===== src/rtl/display_line_fetch.sv =====
// Display line fetch: two 32-byte color line banks, one shown while the
// other is refilled from memory once per cell row, paced by VGA timing.
module display_line_fetch #(
  parameter logic [15:0] BASE_ADDR  = 16'h0200,
  parameter int          CELL_LINES = 15,
  parameter int          H_TOTAL    = 800,
  parameter int          V_TOTAL    = 525,
  parameter int          V_ACTIVE   = 480
) (
  input  logic        clk,
  input  logic        rst_n,
  input  logic [9:0]  pixel_x,
  input  logic [9:0]  pixel_y,
  input  logic [15:0] color_address,
  output logic [7:0]  color_data,
  output logic        mem_req,
  output logic [15:0] mem_addr,
  input  logic        mem_ack,
  input  logic [7:0]  mem_rdata,
  input  logic        underrun_clr,
  output logic        underrun
);

  localparam int CLW = $clog2(CELL_LINES);

  typedef enum logic [1:0] {
    IDLE,
    FETCH,
    DRAIN
  } state_t;

  state_t state_q, state_d;

  logic [CLW-1:0] cell_line_q, cell_line_d;
  logic [4:0]     cell_row_q, cell_row_d;
  logic [4:0]     n_q, n_d;
  logic [4:0]     row_q, row_d;
  logic           disp_q, disp_d;
  logic [1:0][31:0][7:0] bank_q, bank_d;
  logic           mem_req_q, mem_req_d;
  logic [15:0]    mem_addr_q, mem_addr_d;
  logic           underrun_q, underrun_d;

  logic        line_end;
  logic        frame_end;
  logic [9:0]  next_y;
  logic        swap;
  logic        start;
  logic [4:0]  start_row;
  logic        ack;
  logic        last;
  logic        wr;
  logic        busy;
  logic        in_page;

  function automatic logic [15:0] row_base(
    input logic [4:0] r
  );
    return BASE_ADDR + {6'd0, r, 5'd0};
  endfunction

  assign line_end  = pixel_x == 10'(H_TOTAL-1);
  assign frame_end = pixel_y == 10'(V_TOTAL-1);
  assign next_y    = frame_end ? 10'd0
                   : pixel_y + 10'd1;

  assign swap = line_end
             && (next_y < 10'(V_ACTIVE))
             && (cell_line_d == '0);

  assign start = (swap && cell_row_d != 5'd31)
              || (line_end
                  && pixel_y == 10'(V_ACTIVE-1));

  assign start_row = swap ? cell_row_d + 5'd1
                   : 5'd0;

  assign ack  = mem_ack && (state_q != IDLE);
  assign last = n_q == 5'd31;
  assign wr   = (state_q == FETCH) && ack;

  // A fetch finishing this very cycle is not late.
  assign busy = (state_q != IDLE)
             && !(wr && last);

  assign in_page =
    ({1'b0, color_address} >= {1'b0, BASE_ADDR})
    && ({1'b0, color_address}
        < ({1'b0, BASE_ADDR} + 17'd1024));

  assign color_data = in_page
    ? bank_q[disp_q][color_address[4:0]]
    : 8'h00;

  assign mem_req  = mem_req_q;
  assign mem_addr = mem_addr_q;
  assign underrun = underrun_q;

  // Cell line/row counters describe the line after line_end.
  always_comb begin
    cell_line_d = cell_line_q;
    cell_row_d  = cell_row_q;
    if (line_end) begin
      if (frame_end) begin
        cell_line_d = '0;
        cell_row_d  = '0;
      end else if (cell_line_q
                   == CLW'(CELL_LINES-1)) begin
        cell_line_d = '0;
        cell_row_d  = cell_row_q + 5'd1;
      end else begin
        cell_line_d = cell_line_q + CLW'(1);
      end
    end
  end

  // Fetch state register.
  always_ff @(posedge clk or negedge rst_n) begin
    if (!rst_n) begin
      state_q <= IDLE;
    end else begin
      state_q <= state_d;
    end
  end

  // Fetch next-state: a restart with a request in flight drains it.
  always_comb begin
    state_d = state_q;
    unique case (state_q)
      IDLE: begin
        if (start) state_d = FETCH;
      end
      FETCH: begin
        if (start)
          state_d = ack ? FETCH : DRAIN;
        else if (ack && last)
          state_d = IDLE;
      end
      DRAIN: begin
        if (ack) state_d = FETCH;
      end
      default: state_d = IDLE;
    endcase
  end

  // Fetch outputs, bank writes, swap and underrun bookkeeping.
  always_comb begin
    disp_d     = disp_q;
    bank_d     = bank_q;
    n_d        = n_q;
    row_d      = row_q;
    mem_req_d  = mem_req_q;
    mem_addr_d = mem_addr_q;
    underrun_d = underrun_q;

    if (swap) disp_d = ~disp_q;
    if (wr) bank_d[~disp_q][n_q] = mem_rdata;

    unique case (state_q)
      FETCH: begin
        if (ack) begin
          n_d        = n_q + 5'd1;
          mem_addr_d = row_base(row_q)
                     + {11'd0, n_d};
          mem_req_d  = !last;
        end
      end
      DRAIN: begin
        if (ack) begin
          n_d        = 5'd0;
          mem_addr_d = row_base(row_q);
        end
      end
      default: ;
    endcase

    if (start) begin
      row_d = start_row;
      if (state_q == IDLE || ack) begin
        n_d        = 5'd0;
        mem_req_d  = 1'b1;
        mem_addr_d = row_base(start_row);
      end
    end

    if (underrun_clr) underrun_d = 1'b0;
    if (busy && (swap || start))
      underrun_d = 1'b1;
  end

  // Datapath and timing-tracking registers.
  always_ff @(posedge clk or negedge rst_n) begin
    if (!rst_n) begin
      cell_line_q <= '0;
      cell_row_q  <= '0;
      n_q         <= '0;
      row_q       <= '0;
      disp_q      <= 1'b0;
      bank_q      <= '0;
      mem_req_q   <= 1'b0;
      mem_addr_q  <= 16'h0000;
      underrun_q  <= 1'b0;
    end else begin
      cell_line_q <= cell_line_d;
      cell_row_q  <= cell_row_d;
      n_q         <= n_d;
      row_q       <= row_d;
      disp_q      <= disp_d;
      bank_q      <= bank_d;
      mem_req_q   <= mem_req_d;
      mem_addr_q  <= mem_addr_d;
      underrun_q  <= underrun_d;
    end
  end

endmodule

===== config.mk =====
export PLATFORM = ihp-sg13g2
export DESIGN_NAME = display_line_fetch
export DESIGN_NICKNAME = d
export VERILOG_FILES = /design/src/rtl/display_line_fetch.sv
export SDC_FILE = /design/constraint.sdc
export NUM_CORES = 1
export LEC_CHECK = 0
export ABC_AREA = 1
export BUFFER_PORTS_ARGS = -buffer_cell sg13g2_buf_2
export CAP_MARGIN = 20
export CELL_PAD_IN_SITES_DETAIL_PLACEMENT = 2
export CELL_PAD_IN_SITES_GLOBAL_PLACEMENT = 2
export CORE_MARGIN = 25
export CORE_UTILIZATION = 45
export CTS_CLUSTER_DIAMETER = 150
export DETAILED_ROUTE_END_ITERATION = 12
export PLACE_DENSITY_LB_ADDON = 0.1
export SKIP_LAST_GASP = 1
export SLEW_MARGIN = 20
export SYNTH_ARGS = -nofsm -noshare
export SYNTH_HDL_FRONTEND = slang
export SYNTH_SLANG_ARGS = --single-unit

===== constraint.sdc =====
create_clock -name clk -period 4.66 [get_ports clk]
set_input_delay 1.165 -clock clk [delete_from_list [all_inputs] [get_ports clk]]
set_output_delay 1.165 -clock clk [all_outputs]
set_load 0.005 [all_outputs]

Word-level counts from Yosys, hierarchy flattened
Cells that the tools add are included.
Widths: inputs -> output; s select.
{"block": "word_totals", "inputBits": 48, "out_inout_bits": 26, "ff_bits": 552, "word_cells": 165}
{"block": "op_classes", "eq_ne": 11, "n_bitwise": 1, "n_mux": 40, "n_lt_le_gt_ge": 9, "n_reduce_logical": 23, "add_sub_neg": 8}
{"operator": "$mux 256", "n": 3}
{"operator": "$bwmux 512", "n": 1}
{"operator": "$demux 256 s1", "n": 1}
{"operator": "$mux 16", "n": 4}
{"operator": "$bmux 8 s5", "n": 1}
{"operator": "$demux 8 s5", "n": 1}
{"operator": "$mux 5", "n": 8}
{"operator": "$pmux 16 s2", "n": 1}
{"operator": "$mux 8", "n": 3}
{"operator": "$add 10x10->11 const A", "n": 2}
{"operator": "$eq 10x10->1 const B", "n": 2}
{"operator": "$add 16x5->16", "n": 1}
{"operator": "$ge 16x10->1 const B", "n": 1}
{"operator": "$lt 16x11->1 const B", "n": 1}
{"operator": "$add 5x1->5 const B", "n": 3}
{"operator": "$logic_and 1x1->1", "n": 13}
{"operator": "$lt 5x6->1 const B", "n": 2}
{"operator": "$mux 4", "n": 3}
{"operator": "$add 10x1->10 const B", "n": 1}
{"operator": "$eq 10x9->1 const B", "n": 1}
{"operator": "$lt 10x9->1 const B", "n": 1}
{"operator": "$mux 10", "n": 1}
{"operator": "$mux 2", "n": 5}
{"operator": "$pmux 5 s2", "n": 1}
{"operator": "20 further kinds", "n": 31}

Longest topological paths before layout
Gate-level depths: netlist of run 1.
{"block": "depth", "word_depth": 11, "depth_mapped": 17}

Worst setup path before layout of run 1
OpenSTA, ideal clock, no wires.
{"block": "synth_path", "kind": "input to output", "from": "input color_address[1]", "to": "output color_data[3]", "required_time_ns": 3.495, "arrival_ns": 2.116, "slack_ns": 1.379, "path_stages": 11, "path_cell_list": "buf_2 inv_1 buf_2 buf_2 buf_1 a21oi_1 o21ai_1 nand3_1 nand3_1 nand3_1 a21oi_1"}
{"block": "synth_between", "elab_chain_len": 3}
{"element": "start: declaration", "line": "14", "rtl": "input logic [15:0] color_address,"}
{"element": "$ge 16x10->1 (tied with other cells)", "line": "87", "rtl": "({1'b0, color_address} >= {1'b0, BASE_ADDR})"}
{"element": "$logic_and 1x1->1 / $mux 8 (equally long branches)", "line": "88, 92"}
{"element": "$mux 8 (*)", "line": "92", "rtl": "? bank_q[disp_q][color_address[4:0]]"}
{"element": "end: declaration", "line": "15", "rtl": "output logic [7:0] color_data,"}
Mark *: on every way between the ends. The rest lies on a longest branch, timed or not. The select of a mux whose other input is x is not followed.

Final worst setup path of run 1
{"block": "layout_path", "from": "input color_address[1]", "to": "output color_data[2]"}
The elaborated chain is that of the path after synthesis.

==> results.json, run 1 <==
{
  "end_kind": "output pin",
  "synth_xor_area_share_pct": 0.05829,
  "routed_wl_um": 127000,
  "cts_buffers": 86,
  "fin_ws_ps": 398.8,
  "critical_path_class": "in2out",
  "syn_to_final_growth_pct": 11.17,
  "instances_no_fill": 3545,
  "violations": "fanout limit",
  "place_ws_ps": 387.1,
  "clk_pin_slew_worst_paths_ps": 20,
  "cts_post_setup_buffers_inserted": 0,
  "grt_max_degree": 17,
  "r2r_slack_ps": 2160,
  "htree_levels": 4,
  "placedCellCount": 3448,
  "fill_cells": 6889,
  "crit_path_cell_trace": "buf_2, inv_1, buf_8, buf_1, buf_1, nand2_1, a22oi_1, nand2b_1, nand3_1, nand3_1, nand3_1, a21oi_1, buf_2",
  "holdCritPathClass": "reg2reg",
  "crit_cells": 13,
  "drc_errors": 0,
  "grtUsagemetal3_pct": 16.88,
  "cp_slowest_cell": "inv_1",
  "setup_tns_ps": 0,
  "grt_pass1_wl_um": 193700,
  "fin_skew_ps": 9.023,
  "syn_area_um2": 49800,
  "required_ps": 3490,
  "start_util_pct": 45.59,
  "cts_resized": 0,
  "grt_overflow": 0,
  "cp.arrival_ps": 3100,
  "dpl.hpwl_um": 95790,
  "root_buffer": "buf_16",
  "viasPerCell": 6.728,
  "power_mw": 11.35,
  "cpMostUsedCell": "nand3_1",
  "finalHoldViolCount": 0,
  "p_leak_nw": 3584,
  "num_rows": 87,
  "status": "finished with violations",
  "fmax_ghz": 0.2347,
  "dieArea_um2": 146400,
  "ant_nets": 0,
  "clockBufferDepth": 3,
  "critPathTopFamily": "buffers and inverters",
  "holdPathStages": 2,
  "rsz0062_at_grt": "no",
  "avgRoutedWirePerCell_um": 35.82,
  "syn_inst": 3225,
  "grt_usage_pct": 11.10,
  "worstSkewPairLatency_ps": 350,
  "cts_tree": "built",
  "drt_first_pass_iters": 4,
  "tightest_slew_ps": 570.8,
  "grt_util_metal4_pct": 0.1787,
  "ys_ff_latch": 552,
  "cts_sinks": 552,
  "synth_mux_area_share_pct": 0,
  "cellPowerDensity_nw_per_um2": 205.0,
  "synth_comb_area_leader": "compound AO/OA/AOI/OAI gates",
  "synth_flop_cell": "dfrbpq_1",
  "antenna_found_initial": 0,
  "setup_viol": 0,
  "diodes": 0,
  "rr_worst_depth": 10,
  "fanout_violations": 1,
  "ys_types": 30,
  "crit_buf_inv": 6,
  "cpPeakStageDelay_ps": 250,
  "slew_viol_final": 0,
  "period_minus_slack_ps": 4261,
  "metal2_usage_pct": 28.48,
  "avgSynthCellArea_um2": 15.44,
  "gr-max-usage-layer": "Metal2",
  "core-area_um2": 109200,
  "die_h_um": 382.7,
  "vias": 23851,
  "io_buffers": 69,
  "drive_above_1_share_pct": 6.347,
  "period_share_pct": 91.44,
  "n_tap_cell": 0,
  "slew_headroom_pct": 77.24,
  "drv_cap": 0,
  "max-vdd-ir-drop_uv": 4915,
  "first_global_vias": 25621,
  "yosys.area_share.simple_pct": 18.33,
  "die_w_um": 382.7,
  "pin_count": 74,
  "nets": 3584,
  "gp_congestion": 0.5000,
  "ys_warn_count": 1,
  "holdBufCountCts": 0,
  "start_kind": "primary input",
  "synth_compound_area_share_pct": 19.28,
  "synth_nets": 3273,
  "yosysSeqAreaShare_pct": 54.30,
  "drtIter0Drc": 1152,
  "crit_fanout": 8
}
## cells by family after synthesis
logic type / Yosys count
compound gates: 1026
flops: 552
simple gates: 1144
xor+xnor: 2
buf+inv: 501
## synth_stat cells, types with 4 or more instances
cell	n	area (um2)
nand2_1	692	5022
o21ai_1	692	6278
dfrbpq_1	552	27040
a21oi_1	245	2223
nand3_1	212	1923
inv_1	172	936.2
buf_1	158	1147
nand2b_1	110	997.9
buf_2	99	898.1
nor2_1	70	508.0
a21o_1	68	863.7
buf_4	63	914.5
a22oi_1	18	195.3
nand2_2	12	130.6
nor2b_1	9	81.65
nor3_1	7	63.50
nor3_2	7	114.3
inv_2	6	43.55
nor2b_2	6	76.20
nor2_2	5	54.43
nand4_1	4	43.55
## area by class of cell
cell class / instances / area, um2 / area share, %
multi-input combinational: 2172 / 18760 / 33.89
sequential: 552 / 27040 / 48.85
clock buffer: 97 / 4400 / 7.948
inverter: 179 / 990.7 / 1.789
timing repair buffer: 545 / 4168 / 7.528
## sequential cells by signal, summed over array words and instances (netlist names)
register	cells
bank_q	512
mem_addr	16
cell_row_q	5
n_q	5
row_q	5
cell_line_q	4
state_q	2
disp_q	1
mem_req	1
underrun	1
## cell usage in the layout, fill, tap and decap left out, drive strengths merged, types with 3 or more instances in the layout
cell type / count
o21ai: 692
a21oi: 245
nor3: 14
inv: 179
nand2b: 111
nor2: 75
a21o: 68
dfrbpq: 552
nand3b: 3
nor4: 3
nand4: 4
a221oi: 3
nor2b: 15
buf: 642
a22oi: 18
nand3: 212
nand2: 704
## where the power goes
| group | switching (mW) | internal [mW] | total [mW] |
|---|---|---|---|
| clock | 1.52 | 3.02 | 4.54 |
| combinational | 0.298 | 0.0911 | 0.389 |
| sequential | 0.00530 | 6.41 | 6.42 |
## per-layer routing
metal | vias up | wire [um]
Metal1 | 11757 | -
Metal2 | 11798 | 70930
Metal3 | 296 | 53730
Metal4 | 0 | 2317
Metal5 | - | 0
## worst reg2reg max path, stage by stage (launching register included)
cell      delay, ps
dfrbpq_1        270
inv_1           280
buf_1           270
buf_1           180
nor2_2          160
buf_1           230
buf_1           270
nand2_1         240
buf_1           180
buf_1           170
o21ai_1         110
## path summary, 6_finish.rpt
path | from | endpoint
setup / recovery | color_address[1] | color_data[2]
hold reg to reg | bank_q[329] | bank_q[329]
setup reg to reg | disp_q | bank_q[115]
max in group asynchronous | rst_n | bank_q[328]
min in group asynchronous | rst_n | bank_q[207]
hold / removal | bank_q[329] | bank_q[329]
## per-stage QoR
stage	instance area (um2)	utilization, %	hold slack, ps
floorplan	49800	-	265.0
global placement	50960	46.65	275.6
detailed placement	50960	46.65	278.6
CTS	55360	50.68	286.9
global route	55360	50.68	296.7
finish	55360	50.68	286.3
Note: power is estimated with default switching activity, not from simulation.
==> run 2: changes to the inputs <==
--- a/config.mk
+++ b/config.mk
@@ -11,10 +11,10 @@
 export CELL_PAD_IN_SITES_DETAIL_PLACEMENT = 2
 export CELL_PAD_IN_SITES_GLOBAL_PLACEMENT = 2
 export CORE_MARGIN = 25
-export CORE_UTILIZATION = 45
+export CORE_UTILIZATION = 41
 export CTS_CLUSTER_DIAMETER = 150
 export DETAILED_ROUTE_END_ITERATION = 12
-export PLACE_DENSITY_LB_ADDON = 0.1
+export PLACE_DENSITY_LB_ADDON = 0.2
 export SKIP_LAST_GASP = 1
 export SLEW_MARGIN = 20
 export SYNTH_ARGS = -nofsm -noshare
==> constraint.sdc (replaced) <==
create_clock -name clk -period 4.7 [get_ports clk]
set_input_delay 1.175 -clock clk [delete_from_list [all_inputs] [get_ports clk]]
set_output_delay 1.175 -clock clk [all_outputs]
set_load 0.005 [all_outputs]
==> run 2 against run 1 <==
  * The run still ends with fanout limit unresolved
  * Total power shrank 0.87%
  * Clock-buffer cell count unchanged
  * Core utilization fell by 4.4 points
  * Critical path type unchanged
  * Critical endpoint unchanged
  * Largest cell class unchanged
  * Largest power group unchanged
==> results.json, run 2 (synthesized netlist as in run 1, its figures left out) <==
{
  "drive_above_1_share_pct": 6.354,
  "fin_ws_ps": 376.7,
  "reg2reg_to": "bank_q[178]",
  "root_buffer": "buf_16",
  "p_leak_nw": 4242,
  "die_w_um": 398.5,
  "pin_count": 74,
  "crit_fanout": 8,
  "wl_metal2_um": 70250,
  "dpl.hpwl_um": 96960,
  "critical_path_class": "in2out",
  "grt_usage_pct": 10.37,
  "cts_sinks": 552,
  "cellPowerDensity_nw_per_um2": 203.0,
  "start_kind": "primary input",
  "drtIter0Drc": 1267,
  "r2r_slack_ps": 2330,
  "period_share_pct": 91.99,
  "routed_wl_um": 127800,
  "cts_buffers": 86,
  "cts_tree": "built",
  "place_ws_ps": 420.0,
  "avgRoutedWirePerCell_um": 35.94,
  "finalHoldViolCount": 0,
  "slew_headroom_pct": 75.98,
  "violations": "fanout limit",
  "die_h_um": 398.5,
  "setup_tns_ps": 0,
  "dieArea_um2": 158800,
  "fin_skew_ps": 6.131,
  "drt_first_pass_iters": 6,
  "syn_to_final_growth_pct": 11.30,
  "nets": 3596,
  "cts_resized": 0,
  "vias": 23819,
  "worstSkewPairLatency_ps": 340,
  "regArea_um2": 27040,
  "holdBufCountCts": 0,
  "rr_worst_depth": 9,
  "regMostFlops": "bank_q",
  "start_util_pct": 41.60,
  "drv_cap": 0,
  "n_tap_cell": 0,
  "clk_pin_slew_worst_paths_ps": 20,
  "end_kind": "output pin",
  "htree_levels": 4,
  "required_ps": 3520,
  "endpoint": "color_data[2]",
  "viasPerCell": 6.696,
  "slew_viol_final": 0,
  "io_buffers": 69,
  "cp.arrival_ps": 3150,
  "fanout_violations": 1,
  "dr_wl_metal3_um": 55660,
  "drc_errors": 0,
  "largest_register_ffs": 512,
  "grt_pass1_wl_um": 194600,
  "setup_viol": 0,
  "fmax_ghz": 0.2313,
  "num_rows": 91,
  "wl_metal4_um": 1913,
  "max-vdd-ir-drop_uv": 5101,
  "grt_overflow": 0,
  "tightest_slew_ps": 602.2,
  "status": "finished with violations",
  "cts_post_setup_buffers_inserted": 0,
  "fill_cells": 7676,
  "cp-startpoint": "color_address[1]",
  "period_minus_slack_ps": 4323,
  "multi_input_area_um2": 18760,
  "antenna_found_initial": 0,
  "clockBufferDepth": 3,
  "power_mw": 11.25,
  "rsz0062_at_grt": "no",
  "r2r-start": "disp_q",
  "core-area_um2": 119700,
  "gp_congestion": 0.4975,
  "final_cell_mix": "692 x nand2_1, 692 x o21ai_1, 552 x dfrbpq_1, 466 x buf_1, 245 x a21oi_1",
  "grt_max_degree": 17,
  "holdCritPathClass": "reg2reg",
  "ant_nets": 0,
  "diodes": 0,
  "first_global_vias": 25706
}
[run 2: cell count changes in the layout (fill, tap and decap cells not counted)]
cell	previous run	this run
buf_2	86	88
buf_8	3	1
buf_4	1	2
buf_1	455	466
[run 2: critical path, cell delays in order]
cell	delay (ps)
buf_2	170
buf_1	230
buf_1	180
buf_1	180
a21oi_1	100
a22oi_1	120
nand2b_1	100
nand3_1	180
nand3_1	120
nand3_1	220
a21oi_1	230
buf_2	140
[run 2: worst min path at each step]
stage,start,end,cells after the start
3_5_place_dp,bank_q[420],bank_q[420],2
4_1_cts,bank_q[420],bank_q[420],2
6_report,bank_q[420],bank_q[420],2
3_3_place_gp,bank_q[507],bank_q[507],2
5_1_grt,bank_q[420],bank_q[420],2
2_1_floorplan,bank_q[345],bank_q[345],2
[run 2: metrics by stage]
stage / area, um2 / cells / util, % / hold slack, ps
after floorplan: 49800 / 3225 / - / 265.0
after global placement: 51030 / 3460 / 42.63 / 275.6
after detailed placement: 51030 / 3460 / 42.63 / 278.8
after CTS: 55430 / 3557 / 46.30 / 287.2
after global routing: 55430 / 3557 / 46.30 / 297.4
final: 55430 / 3557 / 46.30 / 282.8
[run 2: layout make-up]
| type | instances | share of cell area, % |
|---|---|---|
| timing repair buffer | 557 | 7.637 |
| clock buffer | 97 | 7.938 |
| inverter | 179 | 1.787 |
| multi-input combinational | 2172 | 33.85 |
| sequential | 552 | 48.79 |
[run 2: metal layers]
layer	vias up	part of all wire [%]	GRT usage (%)
Metal1	11793	-	-
Metal2	11783	55	26.13
Metal3	243	44	16.25
Metal4	0	1.5	0.04717
Metal5	-	0	0
[run 2: power by group]
part / internal, mW / switching (mW)
Sequential: 6.36 / 0.00534
Combinational: 0.0903 / 0.296
Clock: 2.99 / 1.50
==> run 3: changes to the inputs <==
--- a/config.mk
+++ b/config.mk
@@ -11,7 +11,7 @@
 export CELL_PAD_IN_SITES_DETAIL_PLACEMENT = 2
 export CELL_PAD_IN_SITES_GLOBAL_PLACEMENT = 2
 export CORE_MARGIN = 25
-export CORE_UTILIZATION = 41
+export CORE_UTILIZATION = 40
 export CTS_CLUSTER_DIAMETER = 150
 export DETAILED_ROUTE_END_ITERATION = 12
 export PLACE_DENSITY_LB_ADDON = 0.2
==> run 3 against run 2 <==
  * The flow still finishes with violations (fanout limit)
  * Cell count is the same
  * Sequential share of layout area about the same
  * Final area is essentially flat
  * Sequential cell count unchanged
  * Combinational power about the same
  * First-iteration DRC count shrank 3.4%
  * Clock power about the same
  * Sequential power about the same
  * Clock-buffer cell count unchanged
  * Via count is essentially flat
  * Die area up 2.2%
==> results.json, run 3 (synthesized netlist as in run 1, its figures left out) <==
{
  "period_share_pct": 93.97,
  "first_global_vias": 25718,
  "cts_sinks": 552,
  "largest_register_ffs": 512,
  "top_layer": "Metal4",
  "end_kind": "output pin",
  "start_util_pct": 40.65,
  "die_h_um": 402.8,
  "fmax_ghz": 0.2264,
  "viasPerCell": 6.703,
  "cts_resized": 0,
  "r2r-start": "disp_q",
  "fin_skew_ps": 13.11,
  "crit_fanout": 8,
  "setup_tns_ps": 0,
  "drc_errors": 0,
  "drive_above_1_share_pct": 6.073,
  "gp_congestion": 0.4970,
  "ant_nets": 0,
  "cts_post_setup_buffers_inserted": 0,
  "critPathTopFamily": "buffers and inverters",
  "design_area_um2": 55400,
  "required_ps": 3520,
  "nets": 3596,
  "placedCellCount": 3460,
  "final_util_pct": 45.22,
  "p_leak_nw": 4418,
  "vias": 23841,
  "diodes": 0,
  "drt_first_pass_iters": 4,
  "core-area_um2": 122500,
  "tightest_slew_ps": 581.8,
  "dieArea_um2": 162300,
  "critical_path_class": "in2out",
  "cpPeakStageDelay_ps": 290,
  "slew_viol_final": 0,
  "wl_metal4_um": 2000,
  "dpl.hpwl_um": 97760,
  "avgRoutedWirePerCell_um": 36.33,
  "crit_buf_inv": 5,
  "clk_pin_slew_worst_paths_ps": 20,
  "n_tap_cell": 0,
  "drtIter0Drc": 1224,
  "cellPowerDensity_nw_per_um2": 203.1,
  "holdWs_ps": 286.0,
  "routed_wl_um": 129200,
  "slew_headroom_pct": 76.80,
  "cp.arrival_ps": 3240,
  "dr_wl_metal3_um": 55350,
  "placed_area_um2": 51000,
  "num_rows": 92,
  "min_from": "bank_q[428]",
  "cts_buffers": 86,
  "cts_tree": "built",
  "syn_to_final_growth_pct": 11.25,
  "final_cell_mix": "692 x nand2_1, 692 x o21ai_1, 552 x dfrbpq_1, 476 x buf_1, 245 x a21oi_1",
  "clockBufferDepth": 3,
  "finalHoldViolCount": 0,
  "die_w_um": 402.8,
  "setup_viol": 0,
  "period_minus_slack_ps": 4417,
  "wl_metal2_um": 71890,
  "fanout_violations": 1,
  "regMostFlops": "bank_q",
  "root_buffer": "buf_16",
  "io_buffers": 69,
  "cp_slowest_cell": "nand3_1",
  "holdCritPathClass": "reg2reg",
  "cp-startpoint": "color_address[1]",
  "start_kind": "primary input",
  "cpMostUsedCell": "buf_2",
  "antenna_found_initial": 0,
  "status": "finished with violations",
  "pin_count": 74,
  "instances_no_fill": 3557,
  "rsz0062_at_grt": "no",
  "violations": "fanout limit",
  "grt_pass1_wl_um": 195600,
  "grt_overflow": 0,
  "grt_usage_pct": 10.29,
  "max-vdd-ir-drop_uv": 11680,
  "htree_levels": 4,
  "grt_max_degree": 17,
  "drv_cap": 0,
  "crit_path_cell_trace": "buf_2, inv_1, buf_2, buf_1, a21o_1, a21oi_1, o21ai_1, nand3_1, nand3b_1, nand3_1, a21oi_1, buf_2",
  "holdBufCountCts": 0,
  "worstSkewPairLatency_ps": 350
}
[run 3: changes by cell type in the layout (fill, tap and decap cells not counted)]
cell,previous run,this run
buf_4,2,1
buf_2,88,79
buf_1,466,476
[run 3: layout make-up]
cell class / count / area, um2
sequential: 552 / 27040
clock buffer: 97 / 4400
inverter: 179 / 990.7
multi-input combinational: 2172 / 18760
fill: 7903 / 67120
timing repair buffer: 557 / 4209
[run 3: through the flow]
stage	power [mW]	setup WS, ps
detailed placement	6.800	330.6
CTS	11.27	288.0
finish	11.25	283.3
floorplan	6.573	1399
global placement	6.790	350.1
global route	11.47	146.7
[run 3: worst paths after layout]
kind / endpoint / slack, ps / cells after the start
max in group asynchronous: bank_q[301] / 2210 / 6
hold / removal: bank_q[428] / 290 / 2
setup / recovery: color_data[3] / 280 / 12
min in group asynchronous: bank_q[190] / 1380 / 2
hold reg to reg: bank_q[428] / 290 / 2
setup reg to reg: bank_q[91] / 2010 / 10
[run 3: routing by layer]
layer,vias to the layer above,global-route usage [%]
Metal5,-,0
Metal4,0,0.05685
Metal3,279,15.94
Metal2,11764,26.13
Metal1,11798,-
[run 3: report_power, final]
group	internal [mW]	total (mW)	switching, mW
logic	0.0892	0.388	0.298
registers	6.36	6.36	0.00571
clock network	2.99	4.50	1.50
total	9.44	11.3	1.81
[run 3: worst min-delay path, stage by stage (launching register included)]
cell	delay, ps
dfrbpq_1	170
nand2_1	40
o21ai_1	40
